This design was run with a modified .lib file in place of the original IHP SG13G2 PDK's. Gate delays, capacitances and power were changed (see the excerpt below), so these are not the results of the original IHP SG13G2. The PDK's .lef, .gds and wire RC files are unchanged.

[src/rtl/nzcv_flag_unit_pkg.sv]
// Shared NZCV definitions: flag vector type, bit positions (NCZV order) and ALU op encodings.
// The condition-enable evaluator imports this same package.
package nzcv_flag_unit_pkg;

  typedef logic [3:0] nzcv_t;

  localparam int FLG_N = 3;
  localparam int FLG_C = 2;
  localparam int FLG_Z = 1;
  localparam int FLG_V = 0;

  typedef enum logic [1:0] {
    ALU_LOGIC = 2'b00,
    ALU_ADD   = 2'b01,
    ALU_SUB   = 2'b10,
    ALU_MOVE  = 2'b11
  } alu_op_e;

endpackage

[src/rtl/nzcv_flag_unit_calc.sv]
// Combinational NZCV compute from one ALU result; V is carried through for
// logical/move ops so those instructions leave overflow untouched.
module nzcv_calc
  import nzcv_flag_unit_pkg::*;
#(
  parameter int WIDTH = 32
) (
  input  logic [WIDTH-1:0] i_res,
  input  logic [WIDTH-1:0] i_a,
  input  logic [WIDTH-1:0] i_b,
  input  logic             i_cout,
  input  logic             i_shc,
  input  logic [1:0]       i_alu_op,
  input  logic             i_prior_v,
  output nzcv_t            o_flags
);

  logic w_a_msb;
  logic w_b_msb;
  logic w_r_msb;

  assign w_a_msb = i_a[WIDTH-1];
  assign w_b_msb = i_b[WIDTH-1];
  assign w_r_msb = i_res[WIDTH-1];

  always_comb begin
    o_flags        = '0;
    o_flags[FLG_N] = w_r_msb;
    o_flags[FLG_Z] = (i_res == '0);
    case (alu_op_e'(i_alu_op))
      ALU_ADD: begin
        o_flags[FLG_C] = i_cout;
        o_flags[FLG_V] = (w_a_msb == w_b_msb) & (w_r_msb != w_a_msb);
      end
      ALU_SUB: begin
        // COUT is the no-borrow carry for subtraction
        o_flags[FLG_C] = i_cout;
        o_flags[FLG_V] = (w_a_msb != w_b_msb) & (w_r_msb != w_a_msb);
      end
      default: begin
        o_flags[FLG_C] = i_shc;
        o_flags[FLG_V] = i_prior_v;
      end
    endcase
  end

endmodule

[src/rtl/nzcv_flag_unit.sv]
// NZCV status flag unit: capture computed flags into a pending stage, commit one
// cycle later, with forwarding, flush, stall and a highest-priority restore write.
module nzcv_flag_unit
  import nzcv_flag_unit_pkg::*;
#(
  parameter int WIDTH = 32
) (
  input  logic             clk,
  input  logic             rst,
  input  logic             VALID_IN,
  input  logic             SETF,
  input  logic [1:0]       ALU_OP,
  input  logic [WIDTH-1:0] A,
  input  logic [WIDTH-1:0] B,
  input  logic [WIDTH-1:0] RES,
  input  logic             COUT,
  input  logic             SHC,
  input  logic             STALL,
  input  logic             FLUSH,
  input  logic             WR_EN,
  input  logic [3:0]       WR_DATA,
  output logic [3:0]       ALUF,
  output logic [3:0]       ALUF_FWD,
  output logic             PEND,
  output logic [15:0]      UPD_CNT
);

  nzcv_t       r_aluf;
  nzcv_t       r_pend_flags;
  logic        r_pend;
  logic [15:0] r_upd_cnt;
  nzcv_t       w_fwd;
  nzcv_t       w_calc_flags;

  // Forwarded view lets a back-to-back instruction see flags not yet committed
  assign w_fwd = r_pend ? r_pend_flags : r_aluf;

  nzcv_calc #(.WIDTH(WIDTH)) u_calc (
    .i_res    (RES),
    .i_a      (A),
    .i_b      (B),
    .i_cout   (COUT),
    .i_shc    (SHC),
    .i_alu_op (ALU_OP),
    .i_prior_v(w_fwd[FLG_V]),
    .o_flags  (w_calc_flags)
  );

  always_ff @(posedge clk or posedge rst) begin
    if (rst) begin
      r_aluf       <= '0;
      r_pend_flags <= '0;
      r_pend       <= 1'b0;
      r_upd_cnt    <= '0;
    end else if (WR_EN) begin
      r_aluf <= WR_DATA;
      r_pend <= 1'b0;
    end else if (FLUSH) begin
      r_pend <= 1'b0;
    end else if (!STALL) begin
      if (r_pend) begin
        r_aluf    <= r_pend_flags;
        r_upd_cnt <= r_upd_cnt + 16'd1;
      end
      if (VALID_IN && SETF) begin
        r_pend       <= 1'b1;
        r_pend_flags <= w_calc_flags;
      end else begin
        r_pend <= 1'b0;
      end
    end
  end

  assign ALUF     = r_aluf;
  assign ALUF_FWD = w_fwd;
  assign PEND     = r_pend;
  assign UPD_CNT  = r_upd_cnt;

endmodule

[config.mk]
export PLATFORM = ihp-sg13g2
export DESIGN_NAME = nzcv_flag_unit
export DESIGN_NICKNAME = d
export VERILOG_FILES = /design/src/rtl/nzcv_flag_unit_pkg.sv /design/src/rtl/nzcv_flag_unit_calc.sv /design/src/rtl/nzcv_flag_unit.sv
export SDC_FILE = /design/constraint.sdc
export NUM_CORES = 1
export LEC_CHECK = 0
export BUFFER_PORTS_ARGS = -buffer_cell sg13g2_buf_2
export CORE_UTILIZATION = 39
export DETAILED_ROUTE_END_ITERATION = 8
export LIB_FILES = /design/modified/sg13g2_stdcell_typ_1p20V_25C.lib
export PLACE_DENSITY_LB_ADDON = 0.2
export SETUP_SLACK_MARGIN = 0.5
export SLEW_MARGIN = 20
export SYNTH_ARGS = -nofsm -noshare
export SYNTH_HDL_FRONTEND = slang
export SYNTH_SLANG_ARGS = --single-unit
[constraint.sdc]
create_clock -name clk -period 0.95 [get_ports clk]
set_input_delay 0.095 -clock clk [delete_from_list [all_inputs] [get_ports clk]]
set_output_delay 0.095 -clock clk [all_outputs]
set_load 0.05 [all_outputs]
[ihp-sg13g2_excerpts/config.mk]
# Excerpt of ihp-sg13g2/config.mk
# The design's config.mk overrides what is set with ?=.
export DONT_USE_CELLS += \
sg13g2_lgcp_1 \
sg13g2_sighold \
sg13g2_slgcp_1 \
sg13g2_dfrbp_2
export MIN_ROUTING_LAYER    ?= Metal2
export MAX_ROUTING_LAYER    ?= Metal5
[ihp-sg13g2_excerpts/tech.lef]
# Excerpt of ihp-sg13g2/lef/sg13g2_tech.lef
LAYER Metal2
  TYPE ROUTING ;
  DIRECTION VERTICAL ;
  PITCH 0.48 ;
  WIDTH 0.20 ;
END Metal2
LAYER Metal3
  TYPE ROUTING ;
  DIRECTION HORIZONTAL ;
  PITCH 0.42 ;
  WIDTH 0.20 ;
END Metal3
LAYER Metal4
  TYPE ROUTING ;
  DIRECTION VERTICAL ;
  PITCH 0.48 ;
  WIDTH 0.20 ;
END Metal4
LAYER Metal5
  TYPE ROUTING ;
  DIRECTION HORIZONTAL ;
  PITCH 0.42 ;
  WIDTH 0.20 ;
END Metal5
# Excerpt of ihp-sg13g2/lef/sg13g2_stdcell.lef
SITE CoreSite
  CLASS CORE ;
  SIZE 0.48 BY 3.78 ;
END CoreSite
[ihp-sg13g2_excerpts/setRC.tcl]
# Excerpt of ihp-sg13g2/setRC.tcl
# Resistance in kohm and capacitance in pF, per um of wire. Final timing uses extracted values instead.
set_layer_rc -layer Metal2 -resistance 2.53519E-03 -capacitance 1.69121E-04
set_layer_rc -layer Metal3 -resistance 1.54329E-03 -capacitance 1.82832E-04
set_layer_rc -layer Metal4 -resistance 6.31424E-04 -capacitance 1.66454E-04
set_layer_rc -layer Metal5 -resistance 6.84051E-04 -capacitance 8.57431E-05
set_wire_rc -signal -resistance 2.07259E-03 -capacitance 1.73072E-04
set_wire_rc -clock -resistance 2.48603E-03 -capacitance 1.44812E-04
[ihp-sg13g2_excerpts/modified/cells.lib]
/* modified .lib (not the original values) */
/* Excerpt of the modified library that the flow read. Cells: for some kinds of gate, the type with
   the most total area after synthesis (run 1). It also covers part of the worst setup path after
   layout (run 1). Some of that path's arcs have their delay table, with only the index points near
   the path's slews and loads. Where several tables fit an arc's edges, the slowest sets its delay;
   tables that set no delay on this path are left out. The other tables are samples, cut to their
   first index points. Everything else is left out. */
/* /design/modified/sg13g2_stdcell_typ_1p20V_25C.lib (modified) */
library (sg13g2_stdcell_typ_1p20V_25C) {
  delay_model : table_lookup;
  capacitive_load_unit (1,pf);
  leakage_power_unit : "1pW";
  time_unit : "1ns";
  voltage_unit : "1V";
  input_threshold_pct_fall : 50;
  input_threshold_pct_rise : 50;
  nom_voltage : 1.2;
  output_threshold_pct_fall : 50;
  output_threshold_pct_rise : 50;
  slew_lower_threshold_pct_fall : 20;
  slew_lower_threshold_pct_rise : 20;
  slew_upper_threshold_pct_fall : 80;
  slew_upper_threshold_pct_rise : 80;
  power_lut_template (POWER_7x7ds1) {
    variable_1 : input_transition_time;
    variable_2 : total_output_net_capacitance;
  }
  lu_table_template (TIMING_DELAY_7x7ds1) {
    variable_1 : input_net_transition;
    variable_2 : total_output_net_capacitance;
  }
  power_lut_template (passive_POWER_7x1ds1) {
    variable_1 : input_transition_time;
  }
  cell (sg13g2_a21oi_1) {
    area : 9.072;
    cell_leakage_power : 328.549;
    pin (Y) {
      direction : "output";
      function : "!((A1*A2)+B1)";
      max_capacitance : 0.3;
      timing () {
        related_pin : "A1";
        timing_sense : negative_unate;
        timing_type : combinational;
        cell_rise (TIMING_DELAY_7x7ds1) {
          index_1 ("0.0186, 0.0966, 0.174");
          index_2 ("0.001, 0.0234");
          values ( \
            "0.0450338, 0.171555", \
            "0.0697419, 0.202716", \
            "0.0832671, 0.228914" \
          );
        }
      }
    }
    pin (A1) {
      direction : "input";
      capacitance : 0.00241114;
    }
    pin (A2) {
      direction : "input";
      capacitance : 0.00243959;
    }
    pin (B1) {
      direction : "input";
      capacitance : 0.00230263;
    }
  }
  cell (sg13g2_and2_1) {
    area : 9.072;
    cell_leakage_power : 277.972;
    pin (X) {
      direction : "output";
      function : "(A*B)";
      max_capacitance : 0.3;
      timing () {
        related_pin : "A";
        timing_sense : positive_unate;
        timing_type : combinational;
        cell_rise (TIMING_DELAY_7x7ds1) {
          index_1 ("0.0186, 0.0966");
          index_2 ("0.001, 0.0234, 0.039");
          values ( \
            "0.0629826, 0.128328, 0.169846", \
            "0.0935628, 0.159833, 0.201278" \
          );
        }
      }
    }
    pin (A) {
      direction : "input";
      capacitance : 0.00188149;
    }
    pin (B) {
      direction : "input";
      capacitance : 0.00187673;
    }
  }
  cell (sg13g2_buf_1) {
    area : 7.2576;
    cell_leakage_power : 248.213;
    pin (X) {
      direction : "output";
      function : "A";
      max_capacitance : 0.3;
    }
    pin (A) {
      direction : "input";
      capacitance : 0.00235393;
    }
  }
  cell (sg13g2_buf_2) {
    area : 9.072;
    pin (X) {
      direction : "output";
      function : "A";
      max_capacitance : 0.6;
      timing () {
        related_pin : "A";
        timing_sense : positive_unate;
        timing_type : combinational;
        cell_rise (TIMING_DELAY_7x7ds1) {
          index_1 ("0.0966, 0.174, 0.3294");
          index_2 ("0.001, 0.0468, 0.078");
          values ( \
            "0.10847, 0.191079, 0.24179", \
            "0.13657, 0.220898, 0.271687", \
            "0.177239, 0.266472, 0.316434" \
          );
        }
      }
    }
    pin (A) {
      direction : "input";
      capacitance : 0.00272403;
    }
  }
  cell (sg13g2_dfrbpq_1) {
    area : 48.9888;
    cell_leakage_power : 1342.66;
    pin (Q) {
      direction : "output";
      function : "IQ";
      max_capacitance : 0.3;
    }
    pin (CLK) {
      direction : "input";
      capacitance : 0.00218805;
      internal_power () {
        rise_power (passive_POWER_7x1ds1) {
          index_1 ("0.0186, 0.0966");
          values ( \
            "0.0144713, 0.0139653" \
          );
        }
      }
    }
    pin (D) {
      direction : "input";
      capacitance : 0.0011215;
    }
    pin (RESET_B) {
      direction : "input";
      capacitance : 0.00401846;
    }
    ff (IQ,IQN) {
      clear : "RESET_B'";
      clocked_on : "CLK";
      next_state : "D";
    }
  }
  cell (sg13g2_dfrbpq_2) {
    area : 50.8032;
    pin (Q) {
      direction : "output";
      function : "IQ";
      max_capacitance : 0.6;
      timing () {
        related_pin : "CLK";
        timing_sense : non_unate;
        timing_type : rising_edge;
        cell_rise (TIMING_DELAY_7x7ds1) {
          index_1 ("0.0186, 0.0966");
          index_2 ("0.001, 0.0468");
          values ( \
            "0.128959, 0.184219", \
            "0.157872, 0.213124" \
          );
        }
      }
    }
    pin (CLK) {
      direction : "input";
      capacitance : 0.00219546;
    }
    pin (D) {
      direction : "input";
      capacitance : 0.00112439;
    }
    pin (RESET_B) {
      direction : "input";
      capacitance : 0.00405327;
    }
    ff (IQ,IQN) {
      clear : "RESET_B'";
      clocked_on : "CLK";
      next_state : "D";
    }
  }
  cell (sg13g2_inv_1) {
    area : 5.4432;
    cell_leakage_power : 117.186;
    pin (Y) {
      direction : "output";
      function : "!(A)";
      max_capacitance : 0.3;
      timing () {
        related_pin : "A";
        timing_sense : negative_unate;
        timing_type : combinational;
        cell_rise (TIMING_DELAY_7x7ds1) {
          index_1 ("0.0186, 0.0966");
          index_2 ("0.001, 0.0234");
          values ( \
            "0.0211816, 0.0874438", \
            "0.0410284, 0.1312" \
          );
        }
      }
    }
    pin (A) {
      direction : "input";
      capacitance : 0.0028101;
    }
  }
  cell (sg13g2_mux2_1) {
    area : 18.144;
    cell_leakage_power : 468.044;
    pin (X) {
      direction : "output";
      function : "(!S*A0)+(S*A1)";
      max_capacitance : 0.3;
      timing () {
        related_pin : "A0";
        timing_sense : positive_unate;
        timing_type : combinational;
        cell_rise (TIMING_DELAY_7x7ds1) {
          index_1 ("0.0186, 0.0966");
          index_2 ("0.001, 0.0234, 0.039");
          values ( \
            "0.0707639, 0.134018, 0.173778", \
            "0.102573, 0.166126, 0.205972" \
          );
        }
      }
      internal_power () {
        related_pin : "S";
        rise_power (POWER_7x7ds1) {
          index_1 ("0.0186, 0.0966");
          index_2 ("0.001, 0.0234, 0.039");
          values ( \
            "0.00989368, 0.0103085, 0.0103385", \
            "0.00979412, 0.0101879, 0.0102516" \
          );
        }
      }
    }
    pin (A0) {
      direction : "input";
      capacitance : 0.00214102;
    }
    pin (A1) {
      direction : "input";
      capacitance : 0.00222115;
    }
    pin (S) {
      direction : "input";
      capacitance : 0.00388874;
    }
  }
  cell (sg13g2_nand2_2) {
    area : 10.8864;
    pin (Y) {
      direction : "output";
      function : "!(A*B)";
      max_capacitance : 0.6;
      timing () {
        related_pin : "A";
        timing_sense : negative_unate;
        timing_type : combinational;
        cell_fall (TIMING_DELAY_7x7ds1) {
          index_1 ("0.0186, 0.0966");
          index_2 ("0.001, 0.0468, 0.078");
          values ( \
            "0.0269262, 0.124632, 0.189135", \
            "0.0472043, 0.164788, 0.230075" \
          );
        }
      }
    }
    pin (A) {
      direction : "input";
      capacitance : 0.00486471;
    }
    pin (B) {
      direction : "input";
      capacitance : 0.00497042;
    }
  }
  cell (sg13g2_nand4_1) {
    area : 10.8864;
    cell_leakage_power : 205.121;
    pin (Y) {
      direction : "output";
      function : "!(A*B*C*D)";
      max_capacitance : 0.3;
      timing () {
        related_pin : "D";
        timing_sense : negative_unate;
        timing_type : combinational;
        cell_fall (TIMING_DELAY_7x7ds1) {
          index_1 ("0.0186, 0.0966");
          index_2 ("0.001, 0.0234");
          values ( \
            "0.0804676, 0.253063", \
            "0.10553, 0.281285" \
          );
        }
      }
    }
    pin (A) {
      direction : "input";
      capacitance : 0.0024978;
    }
    pin (B) {
      direction : "input";
      capacitance : 0.002619;
    }
    pin (C) {
      direction : "input";
      capacitance : 0.00263529;
    }
    pin (D) {
      direction : "input";
      capacitance : 0.00260943;
    }
  }
  cell (sg13g2_nor4_1) {
    area : 10.8864;
    cell_leakage_power : 188.55;
    pin (Y) {
      direction : "output";
      function : "!(A+B+C+D)";
      max_capacitance : 0.3;
    }
    pin (A) {
      direction : "input";
      capacitance : 0.00292701;
    }
    pin (B) {
      direction : "input";
      capacitance : 0.00294294;
    }
    pin (C) {
      direction : "input";
      capacitance : 0.00291288;
    }
    pin (D) {
      direction : "input";
      capacitance : 0.00277594;
    }
  }
  cell (sg13g2_nor4_2) {
    area : 21.7728;
    pin (Y) {
      direction : "output";
      function : "!(A+B+C+D)";
      max_capacitance : 0.6;
      timing () {
        related_pin : "B";
        timing_sense : negative_unate;
        timing_type : combinational;
        cell_rise (TIMING_DELAY_7x7ds1) {
          index_1 ("0.0186, 0.0966, 0.174, 0.3294");
          index_2 ("0.001, 0.0468");
          values ( \
            "0.0776735, 0.278283", \
            "0.0961936, 0.297773", \
            "0.108247, 0.313274", \
            "0.124856, 0.342667" \
          );
        }
      }
    }
    pin (A) {
      direction : "input";
      capacitance : 0.0056437;
    }
    pin (B) {
      direction : "input";
      capacitance : 0.00560282;
    }
    pin (C) {
      direction : "input";
      capacitance : 0.00555862;
    }
    pin (D) {
      direction : "input";
      capacitance : 0.00542329;
    }
  }
  cell (sg13g2_o21ai_1) {
    area : 9.072;
    cell_leakage_power : 239.35;
    pin (Y) {
      direction : "output";
      function : "!((A1+A2)*B1)";
      max_capacitance : 0.3;
      timing () {
        related_pin : "A1";
        timing_sense : negative_unate;
        timing_type : combinational;
        cell_rise (TIMING_DELAY_7x7ds1) {
          index_1 ("0.0186, 0.0966");
          index_2 ("0.001, 0.0234");
          values ( \
            "0.0828835, 0.277297", \
            "0.118232, 0.31748" \
          );
        }
      }
    }
    pin (A1) {
      direction : "input";
      capacitance : 0.00273096;
    }
    pin (A2) {
      direction : "input";
      capacitance : 0.00270589;
    }
    pin (B1) {
      direction : "input";
      capacitance : 0.0025998;
    }
  }
  cell (sg13g2_or2_1) {
    area : 9.072;
    cell_leakage_power : 260.812;
    pin (X) {
      direction : "output";
      function : "(A+B)";
      max_capacitance : 0.3;
      timing () {
        related_pin : "A";
        timing_sense : positive_unate;
        timing_type : combinational;
        cell_rise (TIMING_DELAY_7x7ds1) {
          index_1 ("0.0186, 0.0966");
          index_2 ("0.001, 0.0234, 0.039");
          values ( \
            "0.0411477, 0.0893089, 0.121015", \
            "0.0682772, 0.11682, 0.148565" \
          );
        }
      }
    }
    pin (A) {
      direction : "input";
      capacitance : 0.00199969;
    }
    pin (B) {
      direction : "input";
      capacitance : 0.00186067;
    }
  }
  cell (sg13g2_xnor2_1) {
    area : 14.5152;
    cell_leakage_power : 500.551;
    pin (Y) {
      direction : "output";
      function : "!(A^B)";
      max_capacitance : 0.3;
      timing () {
        related_pin : "B";
        timing_sense : positive_unate;
        timing_type : combinational;
        when : "A";
        cell_fall (TIMING_DELAY_7x7ds1) {
          index_1 ("0.0186, 0.0966");
          index_2 ("0.001, 0.0234, 0.039");
          values ( \
            "0.0604295, 0.13708, 0.190522", \
            "0.0873247, 0.166002, 0.219629" \
          );
        }
      }
      internal_power () {
        related_pin : "B";
        rise_power (POWER_7x7ds1) {
          index_1 ("0.0186, 0.0966");
          index_2 ("0.001, 0.0234");
          values ( \
            "0.00707965, 0.00705022", \
            "0.00677955, 0.00691986" \
          );
        }
      }
    }
    pin (A) {
      direction : "input";
      capacitance : 0.00466609;
    }
    pin (B) {
      direction : "input";
      capacitance : 0.0042233;
    }
  }
}
Results with the modified .lib:
### Use of the excerpt's cells after synthesis (run 1)

Cells by type
* dfrbpq_1: count 25, area 1224.7 sq um
* xnor2_1: count 15, area 217.7 sq um
* mux2_1: count 10, area 181.4 sq um
* nand4_1: count 8, area 87.1 sq um
* nor4_1: count 8, area 87.1 sq um
* and2_1: count 7, area 63.5 sq um
* a21oi_1: count 5, area 45.4 sq um
* o21ai_1: count 4, area 36.3 sq um
* nor4_2: count 1, area 21.8 sq um
* buf_1: count 2, area 14.5 sq um
* buf_2: count 1, area 9.1 sq um
* or2_1: count 1, area 9.1 sq um
* inv_1: count 1, area 5.4 sq um
* types not in the excerpt (11): count 36, area 333.8 sq um
* all cells: count 124, area 2336.9 sq um

### Worst setup path after layout (run 1), arc by arc

With extracted wires. A load is pins plus wire; the timer also models wire resistance, so a delay can differ from the table's value at that load.

* path kind: register -> register
* launch clock arrival: 0.2174 ns

Arc by arc
* dfrbpq_2: timing arc CLK to Q, transitions rise to rise, wire delay to the input 0.0000 ns, slew at the input 0.0466 ns, load 0.0128 pF, cell delay 0.1535 ns
* nand4_1: timing arc D to Y, transitions rise to fall, wire delay to the input 0.0001 ns, slew at the input 0.0304 ns, load 0.0118 pF, cell delay 0.1674 ns
* nor4_2: timing arc B to Y, transitions fall to rise, wire delay to the input 0.0002 ns, slew at the input 0.1537 ns, load 0.0354 pF, cell delay 0.2582 ns
* buf_2: timing arc A to X, transitions rise to rise, wire delay to the input 0.0008 ns, slew at the input 0.2519 ns, load 0.0110 pF, cell delay 0.1759 ns
* nand2_2: timing arc A to Y, transitions rise to fall, wire delay to the input 0.0000 ns, slew at the input 0.0494 ns, load 0.0063 pF, cell delay 0.0472 ns
* xnor2_1: timing arc B to Y, transitions fall to fall, wire delay to the input 0.0000 ns, slew at the input 0.0348 ns, load 0.0013 pF, cell delay 0.0672 ns

* data arrival time: 1.0879 ns
* data required time: 1.0882 ns
* setup slack: 0.0003 ns

Results with the modified .lib:
==> results.txt, run 1 <==
Pre-CTS setup slack: -0.00144 ns
Antenna violations before repair: 0
Crit Path Category: reg -> reg
Clock buffer depth: 2
Worst-skew pair later-pin latency: 0.23 ns
Clk slew on worst S/H paths: 0.05 ns
Post-route cell area: 0.00410 sq mm
DRC violations left: 0
Outcome: finished, final reports clean
Die Footprint: 0.0126 sq mm
GRT overflow: 0
Number of diodes: 0
Yosys reg bits: 25
Number of hold violations in the final report: 0
Placed instance count: 204
Fin worst setup slack: 0.000318 ns
Wire length on Metal4: 16 microns
Mapped Cells: 124
Routability cong.: 0.518
Setup-failing EPs final: 0
Antenna viol nets, final: 0
Layout cell share with drive strength beyond 1: 55.9%
Core area: 0.00581 sq mm
Netlist cell types: 24
Min Hold Slack: 0.0368 ns
Detailed Place HPWL: 4610 microns
CTS sink count: 25
Placed inst area: 0.00310 sq mm
Hold Path Class: in -> reg
Core Util, Final: 70.7%
Layout area overhead: 75.5%
Fmax: 1.05 GHz
Largest net degree at the start of global routing: 9
RSZ-0062 raised after global routing: true
Pwr/cell area: 723 mW/mm^2
Setup TNS Final: 0 ns
Count of pins over their slew limit: 0
Mapped Avg Cell Area: 18.8 sq um
WP data arrival: 1.09 ns
# IOs: 136
Fin Clk Skew: 0.00905 ns
Row cnt: 20
Wire per inst: 26.2 microns
Post-synthesis sequential area ratio: 52.4%
Root buffer cell: buf_4
Fin crit share: 100%
Max-fanout violation count: 0
Vias: 1256
Vias per cell: 5.32
Min Tclk post-route: 0.950 ns
Die W: 112 microns
Synthesis warning total: 1
Worst-Margin Slew: 0.252 ns
Fin nets: 346
Endpoint class of the critical path: register
Fillers: 255
Die height: 112 microns
Max FO, Critical Path: 8
LEAKAGE: 330 nW
Wl on Metal2: 3940 microns
Overall routing resource usage: 6.58%
Max_cap viols: 0
DR WL Metal3: 2220 microns
DR pass1 iterations: 4
Initial core utilization: 40.2%
First-pass GRT wire length: 9050 microns
# Taps: 0
Synth Cell Area: 0.00234 sq mm
Syn Nets: 235
Worst Path Required: 1.09 ns
Total routed wirelength: 6180 microns
H-tree levels: 2
Slew margin rel.: 90.0%
CTS tree: built
Initial DRC count: 49
Pwr Total: 2.97 mW
Number of CTS-inserted buffers: 5
CP Launch Type: register
Peak VDD IR: 0.00709 V
Non-Filler Instances: 236
Vias in the first global route: 1271
IO Port Bufs: 73
## timing repair
item,4_1_cts,5_1_grt
setup buffers,16,8
pin swaps,13,12
gates resized for setup,73,21
hold buffers,0,0
setup endpoints to repair,50,50
## cells in the mapped netlist (all sizes together)
| cell | n | area (sq um) |
|---|---|---|
| nor4 | 9 | 109 |
| inv | 1 | 5.44 |
| mux2 | 10 | 181 |
| or2 | 1 | 9.07 |
| buf | 4 | 38.1 |
| nor2b | 5 | 45.4 |
| nor3 | 3 | 27.2 |
| a21oi | 5 | 45.4 |
| o21ai | 4 | 36.3 |
| nor2 | 3 | 21.8 |
| nand4 | 8 | 87.1 |
| nand3 | 6 | 54.4 |
| dfrbpq | 25 | 1220 |
| nand2 | 10 | 72.6 |
| and4 | 1 | 14.5 |
| xnor2 | 15 | 218 |
| and2 | 7 | 63.5 |
| nand2b | 3 | 27.2 |
| a221oi | 1 | 14.5 |
| xor2 | 2 | 29.0 |
| nand3b | 1 | 12.7 |
## worst paths after layout
kind	start	endpoint	slack, ns	depth (start not counted)
max	UPD_CNT[4]	UPD_CNT[7]	0.0003	5
min in group asynchronous	rst	UPD_CNT[6]	0.07	2
min reg2reg	UPD_CNT[14]	UPD_CNT[14]	0.23	1
min	WR_DATA[2]	ALUF[2]	0.04	3
max in group asynchronous	rst	UPD_CNT[14]	0.58	3
max reg2reg	UPD_CNT[4]	UPD_CNT[7]	0.0003	5
## area by class of cell
cell class                      count  area (sq um)  area share [%]
Inverter                            1          7.26           0.177
Sequential cell                    25          1260            30.7
Timing Repair Buffer              108          1570            38.3
Clock buffer                        8          94.3            2.30
Multi-Input combinational cell     94          1170            28.5
## registers in the layout, summed over array words and instances (netlist names)
name          count
ALUF              4
PEND              1
UPD_CNT          16
r_pend_flags      4
## cell families (layout without fill, tap and decap cells)
| group | after synthesis | in the layout | synth area share [%] |
|---|---|---|---|
| simple gates | 57 | 57 | 23.3 |
| flops | 25 | 25 | 52.4 |
| xor+xnor | 17 | 17 | 10.6 |
| compound gates | 10 | 10 | 4.11 |
| mux | 10 | 10 | 7.76 |
| buf+inv | 5 | 117 | 1.86 |
## critical path: stages, from the launching register on
cell and delay (ns):
dfrbpq_2 0.15, nand4_1 0.17, nor4_2 0.26, buf_2 0.18, nand2_2 0.05, xnor2_1 0.07
## report_power, final
group          total [mW]  internal (mW)  switching (mW)
logic               0.455          0.288           0.167
registers            1.99           1.96          0.0330
clock network       0.519          0.311           0.207
## per-layer routing
metal | GRT usage (%) | share of wire [%] | up-vias
Metal1 | - | - | 686
Metal2 | 18.9 | 64 | 564
Metal3 | 8.75 | 36 | 6
Metal4 | 0 | 0.26 | 0
Metal5 | 0 | 0 | -
## layout by cell type (no fill, tap or decap), drive strengths merged
| cell type | Yosys | layout |
|---|---|---|
| or2 | 1 | 1 |
| buf | 4 | 116 |
| a221oi | 1 | 1 |
| xor2 | 2 | 2 |
| a21oi | 5 | 5 |
| mux2 | 10 | 10 |
| nor2b | 5 | 5 |
| o21ai | 4 | 4 |
| nand4 | 8 | 8 |
| nand3b | 1 | 1 |
| and4 | 1 | 1 |
| nand2 | 10 | 10 |
| nor2 | 3 | 3 |
| nor4 | 9 | 9 |
| nand2b | 3 | 3 |
| nor3 | 3 | 3 |
| inv | 1 | 1 |
| nand3 | 6 | 6 |
| xnor2 | 15 | 15 |
| and2 | 7 | 7 |
| dfrbpq | 25 | 25 |
No activity file was read; power rests on OpenSTA's default activity.
==> inputs of run 2 (changes only) <==
--- a/config.mk
+++ b/config.mk
@@ -10,6 +10,7 @@
 export DETAILED_ROUTE_END_ITERATION = 8
 export LIB_FILES = /design/modified/sg13g2_stdcell_typ_1p20V_25C.lib
 export PLACE_DENSITY_LB_ADDON = 0.2
+export REMOVE_ABC_BUFFERS = 1
 export SETUP_SLACK_MARGIN = 0.5
 export SLEW_MARGIN = 20
 export SYNTH_ARGS = -nofsm -noshare
Results with the modified .lib:
==> run 2 against run 1 <==
Against the previous run: worst setup slack improved by 0.070 ns; critical endpoint is now UPD_CNT[9]; combinational power decreased by 2%; wire length increased by 2.1%.
==> results.txt, run 2 (synthesis gave the netlist of run 1 again) <==
Routability cong.: 0.593
Min Hold Slack: 0.0343 ns
Endpoint class of the critical path: register
Worst Min Path Start: WR_DATA[2]
Detailed Place HPWL: 4630 microns
Max reg flops: 16
Outcome: finished, final reports clean
Core Util, Final: 70.8%
Placed inst area: 0.00307 sq mm
Clk slew on worst S/H paths: 0.05 ns
Count of pins over their slew limit: 0
DR pass1 iterations: 4
Initial core utilization: 40.2%
Slew margin rel.: 93.0%
Fin Clk Skew: 0.00168 ns
Initial DRC count: 73
Antenna viol nets, final: 0
Vias in the first global route: 1387
Row cnt: 20
Total routed wirelength: 6310 microns
CP Launch Type: register
Worst-Margin Slew: 0.176 ns
WP data arrival: 1.02 ns
RR Startpoint: UPD_CNT[2]
Hold Path Stages: 3
Pwr/cell area: 721 mW/mm^2
Root buffer cell: buf_4
Worst Path Required: 1.09 ns
Fin worst setup slack: 0.0699 ns
Most common cell after layout, fill and taps aside: buf_2
Max-fanout violation count: 0
Terminus of the critical flop-to-flop path: UPD_CNT[9]
Setup-failing EPs final: 0
Non-Filler Instances: 234
CTS Hold Bufs: 0
R2R cell count: 5
Number of CTS-inserted buffers: 5
Antenna violations before repair: 0
Largest net degree at the start of global routing: 8
Fin crit share: 92.6%
CTS sink count: 25
Vias: 1287
Die W: 112 microns
Worst-skew pair later-pin latency: 0.23 ns
Max FO, Critical Path: 7
Crit Path Category: reg -> reg
Die Footprint: 0.0126 sq mm
Min Tclk post-route: 0.880 ns
R2r setup slk: 0.07 ns
Min-Delay Endpoint: ALUF[2]
# IOs: 136
GRT overflow: 0
Number of diodes: 0
Layout area overhead: 75.9%
H-tree levels: 2
Peak VDD IR: 0.0130 V
Sequential Area: 0.00126 sq mm
Pre-CTS setup slack: 0.00899 ns
Number of hold violations in the final report: 0
Placed instance count: 208
Fillers: 253
Setup TNS Final: 0 ns
Die height: 112 microns
Overall routing resource usage: 6.69%
Layout cell share with drive strength beyond 1: 54.3%
Core area: 0.00581 sq mm
Fmax: 1.14 GHz
Wire per inst: 27.0 microns
Vias per cell: 5.50
Pwr Total: 2.96 mW
# Taps: 0
Multi-input logic area: 0.00112 sq mm
RSZ-0062 raised after global routing: true
Hold Path Class: in -> reg
LEAKAGE: 336 nW
CTS tree: built
Max_cap viols: 0
DRC violations left: 0
Post-route cell area: 0.00411 sq mm
First-pass GRT wire length: 9160 microns
Fin nets: 344
Clock buffer depth: 2
IO Port Bufs: 73
Most frequent cells in the layout: 49 x buf_2, 33 x buf_8, 21 x buf_1
## run 2: cell types whose count changed in the layout (fill, tap and decap cells not counted), sizes merged
| cell | delta |
|---|---|
| buf | -2 |
## run 2: worst max-delay path by stage
stage | start | endpoint | slack [ns] | depth (start not counted)
floorplan | UPD_CNT[3] | UPD_CNT[9] | 0.01 | 4
global placement | UPD_CNT[5] | UPD_CNT[7] | 0.04 | 5
detailed placement | UPD_CNT[5] | UPD_CNT[7] | 0.009 | 5
CTS | UPD_CNT[5] | UPD_CNT[9] | 0.06 | 5
global route | UPD_CNT[2] | UPD_CNT[9] | -0.01 | 5
finish | UPD_CNT[2] | UPD_CNT[9] | 0.07 | 5
## run 2: what timing repair did
item / CTS / global route
cloned: 0 / 0
setup buffers: 12 / 6
resized for setup: 80 / 34
setup endpoints to repair: 50 / 57
pin swaps: 9 / 9
## run 2: area by class of cell
type | count | area share, %
Clock buffer | 8 | 2.29
Timing Repair Buffer | 106 | 39.5
Sequential cell | 25 | 30.7
Inverter | 1 | 0.132
Multi-Input combinational cell | 94 | 27.4
## run 2: report_power, final
part / switching [mW] / internal, mW / total, mW
logic: 0.165 / 0.283 / 0.448
registers: 0.0353 / 1.96 / 2.00
clock network: 0.208 / 0.311 / 0.519
## run 2: worst max-delay path, cell delays in order (launching register included)
cell and delay (ns):
dfrbpq_2 0.15, nand4_1 0.16, nor4_2 0.13, buf_8 0.13
nand4_1 0.11, xnor2_1 0.10
## run 2: metal layers
layer	vias to the layer above	routed length (microns)	global-route usage, %
Metal1	681	-	-
Metal2	592	3590	17.5
Metal3	14	2630	10.1
Metal4	0	85	0
Metal5	-	0	0
